===== config.mk =====
export PLATFORM = ihp-sg13g2
export DESIGN_NAME = uart_tx_arbiter_flat
export DESIGN_NICKNAME = d
export VERILOG_FILES = /design/src/rtl/uart_pkg.sv /design/src/rtl/uart_tx_arbiter_if.sv /design/src/rtl/uart_tx_arbiter_rr_pick.sv /design/src/rtl/uart_tx_arbiter.sv /design/src/flat_wrapper.sv
export SDC_FILE = /design/constraint.sdc
export NUM_CORES = 1
export LEC_CHECK = 0
export ABC_AREA = 1
export BUFFER_PORTS_ARGS = -buffer_cell sg13g2_buf_1
export CAP_MARGIN = 20
export CORE_UTILIZATION = 49
export DETAILED_ROUTE_END_ITERATION = 10
export GPL_TIMING_DRIVEN = 0
export HOLD_SLACK_MARGIN = 0.03
export PLACE_DENSITY_LB_ADDON = 0.12
export REMOVE_ABC_BUFFERS = 1
export SETUP_SLACK_MARGIN = 0.3
export SKIP_LAST_GASP = 1
export SLEW_MARGIN = 15
export SYNTH_ARGS = -nofsm -noshare
export SYNTH_HDL_FRONTEND = slang
export SYNTH_SLANG_ARGS = --single-unit

===== constraint.sdc =====
create_clock -name CLK_100MHz -period 1.2 [get_ports CLK_100MHz]
set_clock_uncertainty 0.1 [all_clocks]
set_input_delay 0.18 -clock CLK_100MHz [delete_from_list [all_inputs] [get_ports CLK_100MHz]]
set_output_delay 0.18 -clock CLK_100MHz [all_outputs]
set_load 0.1 [all_outputs]

===== src/rtl/uart_pkg.sv =====
// Shared UART TX definitions: byte width, arbiter FSM encoding, width helper.
// Latency: n/a (types and constants only).
// Backpressure: n/a.
package uart_pkg;

   localparam int BYTE_W = 8;

   localparam logic [2:0] S_IDLE  = 3'd0;
   localparam logic [2:0] S_LOAD  = 3'd1;
   localparam logic [2:0] S_SEND  = 3'd2;
   localparam logic [2:0] S_DRAIN = 3'd3;
   localparam logic [2:0] S_GAP   = 3'd4;

   typedef enum logic [2:0] {
      IDLE  = S_IDLE,
      LOAD  = S_LOAD,
      SEND  = S_SEND,
      DRAIN = S_DRAIN,
      GAP   = S_GAP
   } state_t;

   // Ceiling log2; callers pass value >= 2 so the result is at least 1.
   function automatic int clog2(input int value);
      int w;
      w = 0;
      for (int i = 0; i < 31; i++) begin
         if ((1 << i) < value) w = i + 1;
      end
      return w;
   endfunction

endpackage


===== src/rtl/uart_tx_arbiter_if.sv =====
// Source-side and uart_tx-side signals of the TX arbiter.
// Latency: n/a (wiring only).
// Backpressure: ReqReady per source, TxBusy from uart_tx.
interface uart_tx_arbiter_if
   import uart_pkg::*;
#(
   parameter int NUM_REQ = 3
);
   logic [NUM_REQ-1:0]        Req;
   logic [BYTE_W*NUM_REQ-1:0] ReqData;
   logic [NUM_REQ-1:0]        ReqLast;
   logic [NUM_REQ-1:0]        ReqReady;
   logic [NUM_REQ-1:0]        Grant;
   logic [2:0]                GrantId;
   logic                      Active;
   logic                      Aborted;
   logic [BYTE_W-1:0]         TxData;
   logic                      TxStart;
   logic                      TxBusy;

   modport slave (
      input  Req, ReqData, ReqLast, TxBusy,
      output ReqReady, Grant, GrantId, Active, Aborted, TxData, TxStart
   );

   modport master (
      output Req, ReqData, ReqLast, TxBusy,
      input  ReqReady, Grant, GrantId, Active, Aborted, TxData, TxStart
   );
endinterface


===== src/rtl/uart_tx_arbiter_rr_pick.sv =====
// Round-robin picker: first set request at or above ptr, wrapping, as one-hot and index.
// Latency: combinational.
// Backpressure: none.
module rr_pick #(
   parameter int N = 3
) (
   input  logic [N-1:0] req,
   input  logic [2:0]   ptr,
   output logic [N-1:0] gnt,
   output logic [2:0]   idx,
   output logic         any
);
   int k;

   always_comb begin
      gnt = '0;
      idx = '0;
      any = 1'b0;
      k   = 0;
      for (int i = 0; i < N; i++) begin
         k = (int'(ptr) + i) % N;
         if (!any && req[k]) begin
            any    = 1'b1;
            gnt[k] = 1'b1;
            idx    = 3'(k);
         end
      end
   end
endmodule


===== src/rtl/uart_tx_arbiter.sv =====
// Message-granular round-robin arbiter feeding one uart_tx from NUM_REQ byte sources.
// Latency: byte accepted at edge N -> TxStart high in cycle N+1.
// Backpressure: only the owner sees ReqReady, and only in LOAD while TxBusy is low.
module uart_tx_arbiter
   import uart_pkg::*;
#(
   parameter int NUM_REQ     = 3,
   parameter int GAP_CYCLES  = 16,
   parameter int STALL_LIMIT = 4096
) (
   input  logic             CLK_100MHz,
   input  logic             Reset_n,
   uart_tx_arbiter_if.slave bus
);
   localparam int STALL_W = clog2(STALL_LIMIT + 1);
   localparam int GAP_W   = clog2(GAP_CYCLES + 2);

   state_t              state;
   logic [2:0]          rr_ptr;
   logic [STALL_W-1:0]  stall_cnt;
   logic [GAP_W-1:0]    gap_cnt;
   logic                last_q;

   logic [NUM_REQ-1:0]  pick_gnt;
   logic [2:0]          pick_idx;
   logic                pick_any;
   logic [BYTE_W-1:0]   owner_data;
   logic                owner_last;
   logic                xfer;
   logic                stall_hit;
   logic                msg_done;
   logic [2:0]          next_ptr;

   rr_pick #(.N(NUM_REQ)) u_pick (
      .req (bus.Req),
      .ptr (rr_ptr),
      .gnt (pick_gnt),
      .idx (pick_idx),
      .any (pick_any)
   );

   assign bus.ReqReady = (state == LOAD && !bus.TxBusy) ? bus.Grant : '0;
   assign xfer         = |(bus.Req & bus.ReqReady);
   assign owner_last   = |(bus.ReqLast & bus.Grant);
   assign stall_hit    = (stall_cnt >= STALL_W'(STALL_LIMIT - 1));
   assign next_ptr     = (bus.GrantId >= 3'(NUM_REQ - 1)) ? 3'd0 : bus.GrantId + 3'd1;

   // A message ends either on its last byte draining or on a stall timeout.
   assign msg_done = (state == LOAD && !xfer && stall_hit) ||
                     (state == DRAIN && !bus.TxBusy && last_q);

   always_comb begin
      owner_data = '0;
      for (int i = 0; i < NUM_REQ; i++) begin
         if (bus.Grant[i]) owner_data = bus.ReqData[BYTE_W*i +: BYTE_W];
      end
   end

   always_ff @(posedge CLK_100MHz or negedge Reset_n) begin
      if (!Reset_n) begin
         state       <= IDLE;
         rr_ptr      <= '0;
         stall_cnt   <= '0;
         gap_cnt     <= '0;
         last_q      <= 1'b0;
         bus.Grant   <= '0;
         bus.GrantId <= '0;
         bus.Active  <= 1'b0;
         bus.Aborted <= 1'b0;
         bus.TxData  <= '0;
         bus.TxStart <= 1'b0;
      end else begin
         bus.TxStart <= 1'b0;
         bus.Aborted <= 1'b0;
         case (state)
            IDLE: begin
               if (pick_any) begin
                  bus.Grant   <= pick_gnt;
                  bus.GrantId <= pick_idx;
                  bus.Active  <= 1'b1;
                  stall_cnt   <= '0;
                  state       <= LOAD;
               end
            end
            LOAD: begin
               if (xfer) begin
                  bus.TxData  <= owner_data;
                  bus.TxStart <= 1'b1;
                  last_q      <= owner_last;
                  stall_cnt   <= '0;
                  state       <= SEND;
               end else if (stall_hit) begin
                  bus.Aborted <= 1'b1;
                  stall_cnt   <= STALL_W'(STALL_LIMIT);
               end else begin
                  stall_cnt   <= stall_cnt + 1'b1;
               end
            end
            SEND: begin
               if (bus.TxBusy) state <= DRAIN;
            end
            DRAIN: begin
               if (!bus.TxBusy && !last_q) state <= LOAD;
            end
            GAP: begin
               if (gap_cnt >= GAP_W'(GAP_CYCLES - 1)) begin
                  bus.Grant  <= '0;
                  bus.Active <= 1'b0;
                  rr_ptr     <= next_ptr;
                  state      <= IDLE;
               end else begin
                  gap_cnt <= gap_cnt + 1'b1;
               end
            end
            default: state <= IDLE;
         endcase

         // With no gap configured the owner is released straight from LOAD/DRAIN.
         if (msg_done) begin
            gap_cnt <= '0;
            if (GAP_CYCLES == 0) begin
               bus.Grant  <= '0;
               bus.Active <= 1'b0;
               rr_ptr     <= next_ptr;
               state      <= IDLE;
            end else begin
               state <= GAP;
            end
         end
      end
   end
endmodule


===== src/flat_wrapper.sv =====
// flat-port wrapper written by rule: the top's interface ports become plain ports
module uart_tx_arbiter_flat import uart_pkg::*;
#(
   parameter int NUM_REQ     = 3,
   parameter int GAP_CYCLES  = 16,
   parameter int STALL_LIMIT = 4096
)
  (CLK_100MHz, Reset_n, bus_Req, bus_ReqData, bus_ReqLast, bus_TxBusy, bus_ReqReady, bus_Grant, bus_GrantId, bus_Active, bus_Aborted, bus_TxData, bus_TxStart);
  uart_tx_arbiter_if #(.NUM_REQ(NUM_REQ)) bus_i ();
  input  logic CLK_100MHz;
  input  logic Reset_n;
  input wire logic [$bits(bus_i.Req)-1:0] bus_Req;
  input wire logic [$bits(bus_i.ReqData)-1:0] bus_ReqData;
  input wire logic [$bits(bus_i.ReqLast)-1:0] bus_ReqLast;
  input wire logic [$bits(bus_i.TxBusy)-1:0] bus_TxBusy;
  output wire logic [$bits(bus_i.ReqReady)-1:0] bus_ReqReady;
  output wire logic [$bits(bus_i.Grant)-1:0] bus_Grant;
  output wire logic [$bits(bus_i.GrantId)-1:0] bus_GrantId;
  output wire logic [$bits(bus_i.Active)-1:0] bus_Active;
  output wire logic [$bits(bus_i.Aborted)-1:0] bus_Aborted;
  output wire logic [$bits(bus_i.TxData)-1:0] bus_TxData;
  output wire logic [$bits(bus_i.TxStart)-1:0] bus_TxStart;
  assign bus_i.Req = bus_Req;
  assign bus_i.ReqData = bus_ReqData;
  assign bus_i.ReqLast = bus_ReqLast;
  assign bus_i.TxBusy = bus_TxBusy;
  assign bus_ReqReady = bus_i.ReqReady;
  assign bus_Grant = bus_i.Grant;
  assign bus_GrantId = bus_i.GrantId;
  assign bus_Active = bus_i.Active;
  assign bus_Aborted = bus_i.Aborted;
  assign bus_TxData = bus_i.TxData;
  assign bus_TxStart = bus_i.TxStart;
  uart_tx_arbiter #(.NUM_REQ(NUM_REQ), .GAP_CYCLES(GAP_CYCLES), .STALL_LIMIT(STALL_LIMIT)) u_core (.CLK_100MHz(CLK_100MHz), .Reset_n(Reset_n), .bus(bus_i));
endmodule

After elaboration in Yosys (flattened, before gate mapping)

Index checks and enable logic that the tools add are counted.

$add $sub $neg: 5
Multipliers: 0
Divide/modulo/power cells: 3
Order comparisons: 9
Equal/unequal tests: 12
Shift-type cells: 0
Mux-type cells: 53
Bitwise gates (word level): 4
Reductions and logical operators: 30

Operator list:

| kind                                                                          | number |
|---|---|
| 32-bit by 1-bit >= comparator with 1-bit output, second input constant        | 3 |
| 32-bit by 4-bit less-than comparator with 1-bit output, second input constant | 3 |
| 32-bit by 3-bit remainder unit with 32-bit output, second input constant      | 2 |
| 3-bit 2-to-1 mux                                                              | 15 |
| 13-bit 2-to-1 mux                                                             | 3 |
| 4-bit by 3-bit remainder unit with 32-bit output, second input constant       | 1 |
| 13-bit case mux with 2 select lines                                           | 1 |
| 8-bit 2-to-1 mux                                                              | 3 |
| 1-bit 2-to-1 mux                                                              | 19 |
| 5-bit 2-to-1 mux                                                              | 3 |
| 3-bit case mux with 5 select lines                                            | 1 |
| 13-bit by 1-bit adder with 13-bit output, second input constant               | 1 |
| 13-bit by 12-bit >= comparator with 1-bit output, second input constant       | 1 |
| 1-bit logical AND                                                             | 11 |
| 2-bit AND reduction                                                           | 5 |
| 3-bit by 1-bit inequality test with 1-bit output, second input constant       | 3 |
| 3-bit bitwise AND                                                             | 2 |
| 1-bit binary-select mux with 2-bit select                                     | 3 |
| 1-bit demux with 2-bit select                                                 | 3 |
| 3-bit by 2-bit == test with 1-bit output, second input constant               | 2 |
| 2-bit by 1-bit inequality test with 1-bit output, second input constant       | 3 |
| 3-bit by 2-bit inequality test with 1-bit output, second input constant       | 2 |
| 3-bit bitwise OR                                                              | 2 |
| 3-bit case mux with 2 select lines                                            | 1 |
| other kinds (16)                                                              | 23 |

Bits in registers: 42
Latch bits: 0
Memory bits (writable): 0
ROM bits: 0
Input port bits: 33
Output and inout bits: 20
Word-level logic and storage cells: 127
Memories kept: 0

Depth between registers and ports, before layout

Gate-level depths: netlist (run 1).

Word-level depth: 14
Mapped depth: 12
Gate-level depth less buffers: 11

By module

Synthesis (run 1) repeated with hierarchy kept, for this count alone.

Cells, all modules: 281
Area total of the unflattened synthesis: 4,121.9 µm²

Modules (own cells, without submodules):

| module          | instances | cells an instance | area each (µm²) | sequential area each (µm²) |
|---|---|---|---|---|
| uart_tx_arbiter | 1         | 233               | 3,717.4         | 2,008.5 |
| rr_pick         | 1         | 48                | 404.6           | 0.0 |

Worst setup path before layout (run 1)

Ideal clock, no wire load.

Path kind: flip-flop to output port
From: register, netlist name u_core.bus.Grant[2]
To: output bus_ReqReady[2]
Arrival time: 1,550 ps
Data required time: 920 ps
Setup slack: -630 ps
Cell stages (with the launch flop): 4
Path buffers: 2
Path through: dfrbpq_1 > buf_1 > buf_1 > nor2b_1

Longest elaborated chain between the ends: 1

Ends and longest elaborated chain:

| item             | line                  | text |
|---|---|---|
| 3-bit 2-to-1 mux | uart_tx_arbiter.sv:42 | `assign bus.ReqReady = (state == LOAD && !bus.TxBusy) ? bus.Grant : '0;` |
| end: declaration | flat_wrapper.sv:16    | `output wire logic [$bits(bus_i.ReqReady)-1:0] bus_ReqReady;` |

Every way passes these cells.

Worst setup path in the final report (run 1)

From: register u_core.state[1]
To: register u_core.state[0]

Longest elaborated chain between the ends: 11
Elaborated cells between the ends (all ways): 23
Those cells by class: eq/ne: 9; mux: 3; bitwise: 1; reduce/logical: 10

Ends and longest elaborated chain:

| item                                                                                                                           | line                                                                | text |
|---|---|---|
| start: declaration                                                                                                             | uart_tx_arbiter.sv:18                                               | `state_t state;` |
| start signal: assignment                                                                                                       | uart_tx_arbiter.sv:61                                               | `state <= IDLE;` |
| start signal: assignment                                                                                                       | uart_tx_arbiter.sv:82                                               | `state <= LOAD;` |
| start signal: assignment                                                                                                       | uart_tx_arbiter.sv:91                                               | `state <= SEND;` |
| 3-bit by 1-bit == test with 1-bit output                                                                                       | uart_tx_arbiter.sv:42, uart_tx_arbiter.sv:49, uart_tx_arbiter.sv:75 |  |
| 1-bit logical AND                                                                                                              | uart_tx_arbiter.sv:42                                               |  |
| 3-bit 2-to-1 mux                                                                                                               | uart_tx_arbiter.sv:42                                               |  |
| 3-bit bitwise AND                                                                                                              | uart_tx_arbiter.sv:43                                               | `assign xfer = \|(bus.Req & bus.ReqReady);` |
| 3-bit OR reduction                                                                                                             | uart_tx_arbiter.sv:43                                               |  |
| 1-bit zero test                                                                                                                | uart_tx_arbiter.sv:49                                               | `assign msg_done = (state == LOAD && !xfer && stall_hit) \|\|` |
| 1-bit logical AND (2 in series)                                                                                                | uart_tx_arbiter.sv:49                                               |  |
| 1-bit logical OR                                                                                                               | uart_tx_arbiter.sv:49                                               |  |
| 3-bit by 1-bit inequality test with 1-bit output (no line) or 3-bit by 2-bit inequality test with 1-bit output (tied branches) | --                                                                  |  |
| 5-bit AND reduction (no line)                                                                                                  | --                                                                  |  |

Several ways; a longest one is shown, not always the timed one.
A chain may end at the register's enable or synchronous reset.

==> impl_metrics.py, run 1 <==
metrics = {
    "power": {
        "p_int_w": 0.00395,
        "total_leakage_power_nw": 181,
        "p_switching_w": 0.00219,
        "power.share.clock": 0.094,
        "seqPwrFrac": 0.415,
        "pwr-share-comb": 0.491,
        "ir_worst_vdd_uv": 14600,
        "power_density_nw_per_um2": 1100,
        "netSwitchingFraction": 0.357,
    },
    "logic_synthesis": {
        "syn-cell-area_um2": 3950,
        "synthXorXnorAreaFrac": 0,
        "syn_avg_cell_area_um2": 15.1,
        "synth_cells": 262,
        "yosysUniqueCellTypes": 29,
        "ys_seq_area_frac": 0.496,
        "synth_comb_area_leader": "simple AND/OR/NAND/NOR gates",
        "synth-seq-cells": 40,
        "synth_warnings": 1,
        "synth_compound_area_frac": 0.0876,
        "yosys.area_share.simple": 0.317,
        "synth_mux_area_frac": 0.0372,
    },
    "worst_setup_path": {
        "ff2ff_setup_slack_ps": -100,
        "startpoint_type": "flop",
        "cp.arrival_ps": 1310,
        "r2r-start": "u_core.state[1]",
        "cpMaxStageDelayCell": "dfrbpq_2",
        "path_class": "reg2reg",
        "crit_path_end_kind": "flop",
        "cp_max_fo": 4,
        "worstPathCellList": "nor2_2, buf_1, nand4_1, nand3_1, buf_8, nor3_2, buf_2, nor2b_2, nand2b_1, nand2_1",
        "cp.required_ps": 1210,
        "r2r-end": "u_core.state[0]",
        "ff2ff_path_depth": 10,
        "cpPeakStageDelay_ps": 210,
    },
    "global_routing": {
        "overflow": 0,
        "grt_pass1_vias": 2176,
        "grt.total_usage": 0.0792,
        "grt_start_max_net_pins": 9,
        "grt_pass1_wl_um": 13600,
        "antenna_found_initial": 0,
    },
    "route": {
        "drt_iter0_drc": 98,
        "ant_nets": 0,
        "dr.pass1.iters": 4,
        "drc_errors": 0,
        "wirelength_um": 9330,
        "via_per_inst": 5.76,
        "via_count": 2196,
        "routedWlPerCell_um": 24.5,
    },
    "floorplan": {
        "nWellTaps": 0,
        "dieWidth_um": 125,
        "boundaryPins": 53,
        "chipHeight_um": 125,
        "std_cell_rows": 23,
        "dieArea_um2": 15600,
        "coreArea_um2": 7760,
        "start_util": 0.509,
    },
    "timing": {
        "finalHoldViolations": 0,
        "slew_viol_final": 0,
        "min_period_ps": 1300,
        "max_slew_margin": 0.877,
        "finalCritPeriodShare": 1.08,
        "drv_fanout": 0,
        "finalSetupViolCount": 33,
        "rsz0062_at_grt": "true",
        "setup_slack_ps": -98.6,
        "max_freq_mhz": 770,
        "holdWs_ps": 92.9,
        "worstMarginPinSlew_ps": 309,
    },
    "clock_tree": {
        "cts_tree": "built",
        "clockRootBuffer": "buf_4",
        "cts-htree-levels": 3,
        "clockBufferDepth": 2,
        "cts_sinks": 40,
        "clk_pin_slew_ps": 40,
        "cts_made_buffers": 9,
        "cts_hold_buf": 0,
        "clock_latency_ps": 230,
    },
    "placed_design": {
        "placedCellCount": 322,
        "dp_hpwl_um": 5690,
        "placement.setup.worst_slack_ps": -430,
        "globalplace.congestion": 0.461,
        "io_buffer_count": 51,
    },
    "job": {
        "max_cap_viol_count": 0,
    },
    "layout": {
        "final_cells": 381,
        "diodes": 0,
        "synthToLayoutAreaGrowth_pct": 40.8,
        "fill_cells": 372,
        "drive_gt1_frac": 0.304,
        "nets": 416,
    },
    "status": {
        "violations": "setup timing",
        "run_status": "finished, violations left",
    },
    "hold_path": {
        "hp-class": "in2async",
    },
}
## registers in the layout, indices dropped and copies added, names as in the netlist
register and flops:
u_core.last_q 1, u_core.state 3, u_core.gap_cnt 5, u_core.bus.Active 1, u_core.bus.Grant 3, u_core.bus.TxData 8, u_core.bus.TxStart 1, u_core.bus.GrantId 2
u_core.rr_ptr 2, u_core.stall_cnt 13, u_core.bus.Aborted 1
## layout make-up
type | count | area, um^2 | share of cell area
inverter | 27 | 172 | 0.0310
multi-input combinational | 188 | 1890 | 0.340
tie | 1 | 7.26 | 0.00130
sequential | 40 | 1980 | 0.355
clock buffer | 9 | 131 | 0.0235
timing repair buffer | 116 | 1380 | 0.249
## routing by layer
metal   up-vias  track usage  wire length (um)
Metal1     1131            -                 -
Metal2      978        0.217              5250
Metal3       87        0.112              3520
Metal4        0     0.000613               560
Metal5        -            0                 0
## kinds of logic (layout without fill, tap and decap cells)
family / after synthesis / in the layout
compound gates: 34 / 34
other cells: 1 / 1
flops: 40 / 40
mux: 8 / 8
simple gates: 146 / 146
buf+inv: 33 / 152
## how the worst max path moves through the flow
stage | startpoint | cells past startpoint | end
global route | u_core.state[0] | 10 | u_core.gap_cnt[0]
global placement | u_core.bus.Grant[2] | 5 | u_core.stall_cnt[4]
CTS | u_core.state[0] | 11 | u_core.stall_cnt[5]
floorplan | u_core.bus.Grant[1] | 7 | u_core.gap_cnt[2]
finish | u_core.state[1] | 10 | u_core.state[0]
detailed placement | u_core.state[0] | 11 | u_core.stall_cnt[6]
## through the flow
step / instance area [um^2] / power, W / utilization / TNS, ps
global placement: 4250 / 0.00439 / 0.547 / -27390
detailed placement: 4360 / 0.00447 / 0.561 / -8460
global route: 5560 / 0.00643 / 0.717 / -4950
finish: 5560 / 0.00615 / 0.717 / -2180
CTS: 5220 / 0.00573 / 0.673 / -889
floorplan: 3880 / 0.00404 / - / -21530
## critical path: cells and delay by family, from the launching register on
family	cells	cell delay, ps
buffers and inverters	3	320
AND/OR/NAND/NOR	7	540
flip-flops	1	210
## cell usage in the layout (no fill, tap or decap)
cell,n
a221oi_1,1
inv_1,21
a21oi_1,2
nand2b_2,1
nand3_1,13
buf_16,3
buf_4,11
nor3_1,3
buf_1,75
nand2_2,9
a22oi_1,11
nor3_2,13
a21oi_2,3
nor2_1,27
inv_2,2
nand4_1,4
dfrbpq_1,30
inv_4,4
nand3b_1,1
and3_1,1
tielo,1
nor2b_2,8
buf_8,24
nand2b_1,6
nor2_2,15
dfrbpq_2,10
mux2_1,7
mux2_2,1
and2_1,4
a21o_1,2
o21ai_1,15
buf_2,12
nand2_1,41
## power by group through the flow
stage | Sequential (W) | Combinational [W] | Clock, W
after floorplan | 0.00313 | 0.000917 | 0
after global placement | 0.00256 | 0.00183 | 0
after detailed placement | 0.00251 | 0.00196 | 0
after CTS | 0.00251 | 0.00264 | 0.000577
after global routing | 0.00258 | 0.00321 | 0.000646
final | 0.00255 | 0.00302 | 0.000575
## cells in the mapped netlist (all sizes together)
cell	instances	area (um^2)
buf	6	76.2
nand4	4	43.5
dfrbpq	40	1960
and2	4	36.3
inv	27	165
nand3b	1	12.7
a22oi	11	119
nand2	50	374
a221oi	1	14.5
tielo	1	7.26
a21o	2	25.4
o21ai	15	136
nand3	13	118
nand2b	7	63.5
nor2	42	319
and3	1	12.7
nor2b	8	90.7
a21oi	5	50.8
nor3	16	181
mux2	8	147
## repair_timing
item / 4_1_cts / 5_1_grt
setup buffers: 36 / 14
resized for setup: 94 / 39
hold endpoints to repair: 0 / 0
pin swaps: 9 / 16
setup endpoints to repair: 59 / 59
Note: power is estimated with default switching activity, not from simulation.
==> run 2: changes to the inputs <==
--- a/config.mk
+++ b/config.mk
@@ -12,7 +12,7 @@
 export DETAILED_ROUTE_END_ITERATION = 10
 export GPL_TIMING_DRIVEN = 0
 export HOLD_SLACK_MARGIN = 0.03
-export PLACE_DENSITY_LB_ADDON = 0.12
+export PLACE_DENSITY = 0.8
 export REMOVE_ABC_BUFFERS = 1
 export SETUP_SLACK_MARGIN = 0.3
 export SKIP_LAST_GASP = 1
==> run 2 against run 1 <==
  * Largest power group unchanged
  * Sequential cell count did not move
  * Hold slack improved by 34 ps
  * Via count rose by 7.8%
  * Global-route usage rose by 0.18 points
  * Wire length rose by 3.4%
  * Critical path depth rose by 2
  * Core utilization rose by 0.56 points
  * Clock power fell by 1%
  * The flow still finishes with violations (setup timing)
  * Maximum frequency fell by 7.4%
  * Largest cell class unchanged
==> impl_metrics.py, run 2 (synthesis results as in run 1) <==
metrics = {
    "layout": {
        "synthToLayoutAreaGrowth_pct": 41.9,
        "top_register": "u_core.stall_cnt",
        "drive_gt1_frac": 0.316,
        "nets": 421,
        "largest_reg_flops": 13,
        "reg_top3": "u_core.stall_cnt: 13 flops, u_core.bus.TxData: 8 flops, u_core.gap_cnt: 5 flops",
        "diodes": 0,
        "final_cell_mix": "79 x buf_1, 37 x nand2_1, 28 x dfrbpq_1, 27 x nor2_1, 22 x buf_8",
        "final_common_cell": "buf_1",
    },
    "route": {
        "wl_metal4_um": 777,
        "dr_wl_metal3_um": 3820,
        "ant_nets": 0,
        "dr.pass1.iters": 4,
        "routedWlPerCell_um": 25.0,
        "drt_iter0_drc": 154,
        "via_count": 2367,
        "wl_metal2_um": 5040,
        "via_per_inst": 6.13,
        "wirelength_um": 9650,
        "drc_errors": 0,
    },
    "timing": {
        "min_period_ps": 1400,
        "finalSetupViolCount": 32,
        "finalCritPeriodShare": 1.17,
        "setup_slack_ps": -203,
        "max_freq_mhz": 713,
        "rsz0062_at_grt": "true",
        "worstMarginPinSlew_ps": 264,
        "slew_viol_final": 0,
        "finalHoldViolations": 0,
        "drv_fanout": 0,
        "setup_tns_ps": -2660,
        "max_slew_margin": 0.895,
    },
    "clock_tree": {
        "cts_made_buffers": 9,
        "clk_pin_slew_ps": 50,
        "cts_sinks": 40,
        "cts_tree": "built",
        "clockRootBuffer": "buf_4",
        "clock_latency_ps": 230,
        "cts_hold_buf": 0,
        "clockBufferDepth": 2,
        "cts-htree-levels": 3,
    },
    "floorplan": {
        "start_util": 0.509,
        "nWellTaps": 0,
        "chipHeight_um": 125,
        "std_cell_rows": 23,
        "coreArea_um2": 7760,
        "dieArea_um2": 15600,
        "boundaryPins": 53,
        "dieWidth_um": 125,
    },
    "status": {
        "violations": "setup timing",
        "run_status": "finished, violations left",
    },
    "worst_setup_path": {
        "cp_max_fo": 4,
        "path_class": "reg2reg",
        "r2r-start": "u_core.state[0]",
        "startpoint_type": "flop",
        "ff2ff_setup_slack_ps": -200,
        "cp.required_ps": 1200,
        "cp.arrival_ps": 1400,
        "crit_path_end_kind": "flop",
        "ff2ff_path_depth": 12,
        "r2r-end": "u_core.state[1]",
    },
    "placed_design": {
        "placement.setup.worst_slack_ps": -335,
        "globalplace.congestion": 0.480,
        "dp_hpwl_um": 5690,
        "io_buffer_count": 51,
    },
    "power": {
        "ir_worst_vdd_uv": 6860,
        "total_leakage_power_nw": 186,
        "power_density_nw_per_um2": 1110,
    },
    "hold_path": {
        "hold_path_end": "u_core.last_q",
        "hp-class": "in2reg",
        "whs_path_depth": 3,
        "min_from": "bus_ReqLast[2]",
    },
    "global_routing": {
        "antenna_found_initial": 0,
        "grt.total_usage": 0.0809,
        "grt_pass1_vias": 2180,
        "overflow": 0,
        "grt_pass1_wl_um": 13800,
        "grt_start_max_net_pins": 9,
    },
    "job": {
        "max_cap_viol_count": 0,
    },
}
## run 2: cell types whose count changed in the layout (fill, tap and decap cells not counted)
cell and change:
dfrbpq_1 -2, buf_4 +2, buf_2 +1, nand2_2 +4
inv_2 -1, buf_1 +4, inv_8 +1, dfrbpq_2 +2
nand2_1 -4, nand2b_1 +1, nand2b_2 -1, buf_8 -2
## run 2: cell type report
cell class | instances | area, um^2
Timing Repair Buffer | 121 | 1400
Multi-Input combinational cell | 188 | 1900
Clock buffer | 9 | 131
Tie cell | 1 | 7.26
Fill cell | 330 | 2150
Sequential cell | 40 | 1980
Inverter | 27 | 183
## run 2: per-layer routing
layer	track usage	part of all wire	vias up
Metal4	0.00215	0.081	2
Metal1	-	-	1144
Metal5	0	0.00093	-
Metal2	0.225	0.52	1097
Metal3	0.112	0.40	124
## run 2: power breakdown
group | internal [W] | switching [W] | total (W)
sequential | 0.00236 | 0.000202 | 0.00256
combinational | 0.00134 | 0.00177 | 0.00311
clock | 0.000275 | 0.000293 | 0.000568
total | 0.00397 | 0.00226 | 0.00623
## run 2: worst max-delay path by stage
stage / startpoint / endpoint / slack (ps) / depth (start not counted)
CTS: u_core.state[0] / u_core.state[1] / -60 / 12
detailed placement: u_core.state[0] / u_core.stall_cnt[9] / -340 / 11
finish: u_core.state[0] / u_core.state[1] / -200 / 12
global placement: u_core.bus.Grant[2] / u_core.stall_cnt[8] / -600 / 5
floorplan: u_core.bus.Grant[1] / u_core.gap_cnt[2] / -720 / 7
global route: u_core.state[0] / u_core.state[1] / -290 / 12
## run 2: metrics by stage
step	instance area [um^2]	util	total power [W]	hold WS, ps	instances
2_1_floorplan	3880	-	0.00404	155	256
3_3_place_gp	4250	0.547	0.00437	167	307
3_5_place_dp	4360	0.561	0.00446	170	322
4_1_cts	5310	0.683	0.00582	95.0	369
5_1_grt	5610	0.723	0.00651	122	386
6_report	5610	0.723	0.00623	127	386
## run 2: critical path, stage by stage, from the launching register on
cell,delay [ps]
dfrbpq_2,210
inv_4,30
nor2_2,90
nand2_2,90
nor2b_2,70
nand2_2,50
nand3_1,70
buf_4,130
nor3_2,40
buf_2,90
nor2b_2,80
nand3_1,150
nand2_1,80
## run 2: timing repair
item / in CTS / in global routing
setup buffers: 38 / 17
pin swaps: 15 / 20
resized for setup: 109 / 31
endpoints found under the setup margin: 59 / 57
==> run 3: changes to the inputs <==
--- a/config.mk
+++ b/config.mk
@@ -13,7 +13,6 @@
 export GPL_TIMING_DRIVEN = 0
 export HOLD_SLACK_MARGIN = 0.03
 export PLACE_DENSITY = 0.8
-export REMOVE_ABC_BUFFERS = 1
 export SETUP_SLACK_MARGIN = 0.3
 export SKIP_LAST_GASP = 1
 export SLEW_MARGIN = 15
==> run 3 against run 2 <==
  * The flow still finishes with violations (setup timing)
  * Clock-buffer cell count is 7 higher
  * Cell count is 1.6% lower
  * Worst setup slack better by 140 ps
  * Via count is 6.8% lower
  * Global-route usage is 0.30 points lower
  * Critical path depth is 3 lower
  * Wire length is 7.4% lower
==> impl_metrics.py, run 3 (synthesis results as in run 1) <==
metrics = {
    "status": {
        "run_status": "finished, violations left",
        "violations": "setup timing",
    },
    "layout": {
        "final_common_cell": "buf_1",
        "top_register": "u_core.stall_cnt",
        "reg_top3": "u_core.stall_cnt: 13 flops, u_core.bus.TxData: 8 flops, u_core.gap_cnt: 5 flops",
        "largest_reg_flops": 13,
        "final_cell_mix": "79 x buf_1, 38 x nand2_1, 29 x dfrbpq_1, 26 x nor2_1, 21 x buf_8",
        "stdcell_area_um2": 5590,
        "multiInputGateArea_um2": 1900,
        "final_cells": 380,
        "fill_cells": 339,
        "synthToLayoutAreaGrowth_pct": 41.4,
        "drive_gt1_frac": 0.308,
        "regArea_um2": 1980,
        "diodes": 0,
        "nets": 408,
    },
    "floorplan": {
        "start_util": 0.509,
        "std_cell_rows": 23,
        "chipHeight_um": 125,
        "nWellTaps": 0,
        "boundaryPins": 53,
        "dieArea_um2": 15600,
        "coreArea_um2": 7760,
        "dieWidth_um": 125,
    },
    "timing": {
        "finalSetupViolCount": 25,
        "worstMarginPinSlew_ps": 258,
        "slew_viol_final": 0,
        "finalCritPeriodShare": 1.05,
        "min_period_ps": 1260,
        "finalHoldViolations": 0,
        "max_freq_mhz": 794,
        "rsz0062_at_grt": "true",
        "setup_slack_ps": -58.7,
        "holdWs_ps": 80.3,
        "max_slew_margin": 0.897,
        "drv_fanout": 0,
    },
    "global_routing": {
        "grt.total_usage": 0.0779,
        "grt_pass1_vias": 2047,
        "overflow": 0,
        "grt_start_max_net_pins": 9,
        "antenna_found_initial": 0,
        "grt_pass1_wl_um": 13300,
    },
    "clock_tree": {
        "clockBufferDepth": 2,
        "clockRootBuffer": "buf_4",
        "cts_tree": "built",
        "cts_sinks": 40,
        "cts-htree-levels": 3,
        "cts_made_buffers": 9,
        "cts_hold_buf": 0,
        "clk_pin_slew_ps": 40,
        "clock_latency_ps": 220,
    },
    "worst_setup_path": {
        "worstPathCellList": "nor2_2, nand2_2, nor2b_2, nand2_2, nand3_1, buf_8, buf_8, buf_16, mux2_1",
        "cpMaxStageDelayCell": "dfrbpq_2",
        "path_class": "reg2reg",
        "cpPeakStageDelay_ps": 200,
        "crit_path_end_kind": "flop",
        "startpoint_type": "flop",
        "cp_max_fo": 8,
        "cp.arrival_ps": 1260,
        "cp.required_ps": 1200,
    },
    "route": {
        "via_count": 2206,
        "wirelength_um": 8930,
        "dr.pass1.iters": 5,
        "routedWlPerCell_um": 23.5,
        "drt_iter0_drc": 149,
        "via_per_inst": 5.81,
        "ant_nets": 0,
        "drc_errors": 0,
    },
    "power": {
        "p_int_w": 0.00398,
        "total_leakage_power_nw": 186,
        "power_density_nw_per_um2": 1100,
        "netSwitchingFraction": 0.354,
        "ir_worst_vdd_uv": 10500,
        "pwr-share-comb": 0.480,
        "seqPwrFrac": 0.416,
        "p_switching_w": 0.00219,
        "power.share.clock": 0.104,
    },
    "job": {
        "max_cap_viol_count": 0,
    },
    "placed_design": {
        "placedCellCount": 324,
        "placement.setup.worst_slack_ps": -377,
        "place_area_um2": 4420,
        "globalplace.congestion": 0.476,
        "dp_hpwl_um": 5810,
        "io_buffer_count": 51,
    },
    "hold_path": {
        "hp-class": "in2async",
    },
    "logic_synthesis": {
        "synth_nets": 295,
    },
}
==> run 3: timing repair <==
item                       CTS  global route
gates resized for setup     96            30
setup buffers               30            10
setup endpoints to repair   59            57
pin swaps                   16             8
==> run 3: layout make-up <==
| cell class | count | share of cell area |
|---|---|---|
| Buffer | 6 | 0.0234 |
| Clock buffer | 16 | 0.0324 |
| Inverter | 27 | 0.0311 |
| Multi-Input combinational cell | 188 | 0.340 |
| Sequential cell | 40 | 0.354 |
| Tie cell | 1 | 0.00130 |
| Timing Repair Buffer | 102 | 0.217 |
==> run 3: metal layers <==
layer	vias up	share of wire	wire (um)	global-route usage
Metal3	71	0.39	3460	0.109
Metal5	-	0	0	0
Metal1	1125	-	-	-
Metal4	0	0.044	397	0.00460
Metal2	1010	0.57	5070	0.212
==> run 3: power by group through the flow <==
stage	Sequential, W	Combinational (W)	Clock (W)
2_1_floorplan	0.00311	0.000992	0
3_3_place_gp	0.00253	0.00191	0
3_5_place_dp	0.00253	0.00199	0
4_1_cts	0.00252	0.00259	0.000649
5_1_grt	0.00260	0.00315	0.000703
6_report	0.00257	0.00296	0.000640
==> run 3: path summary, 6_finish.rpt <==
| kind | startpoint | end | slack (ps) | depth (start not counted) |
|---|---|---|---|---|
| worst max-delay path | u_core.state[2] | u_core.bus.TxData[7] | -60 | 9 |
| worst min-delay path | Reset_n | u_core.state[0] | 80 | 1 |
| worst max register to register | u_core.state[2] | u_core.bus.TxData[7] | -60 | 9 |
| worst min register to register | u_core.gap_cnt[4] | u_core.gap_cnt[4] | 190 | 2 |
| max in group asynchronous | Reset_n | u_core.gap_cnt[2] | 360 | 3 |
| min in group CLK_100MHz | bus_ReqLast[2] | u_core.last_q | 100 | 3 |
==> run 3: through the flow <==
| stage | utilization | setup TNS (ps) | power [W] |
|---|---|---|---|
| after global placement | 0.560 | -13520 | 0.00443 |
| final | 0.720 | -740 | 0.00617 |
| after floorplan | - | -8940 | 0.00410 |
| after global routing | 0.720 | -3670 | 0.00645 |
| after CTS | 0.679 | -348 | 0.00576 |
| after detailed placement | 0.570 | -5450 | 0.00452 |
==> run 3: critical path, delay by kind of cell, from the launching register on <==
kind	cells	cell delay (ps)
buf+inv	3	240
simple gates	5	430
mux	1	170
flops	1	200
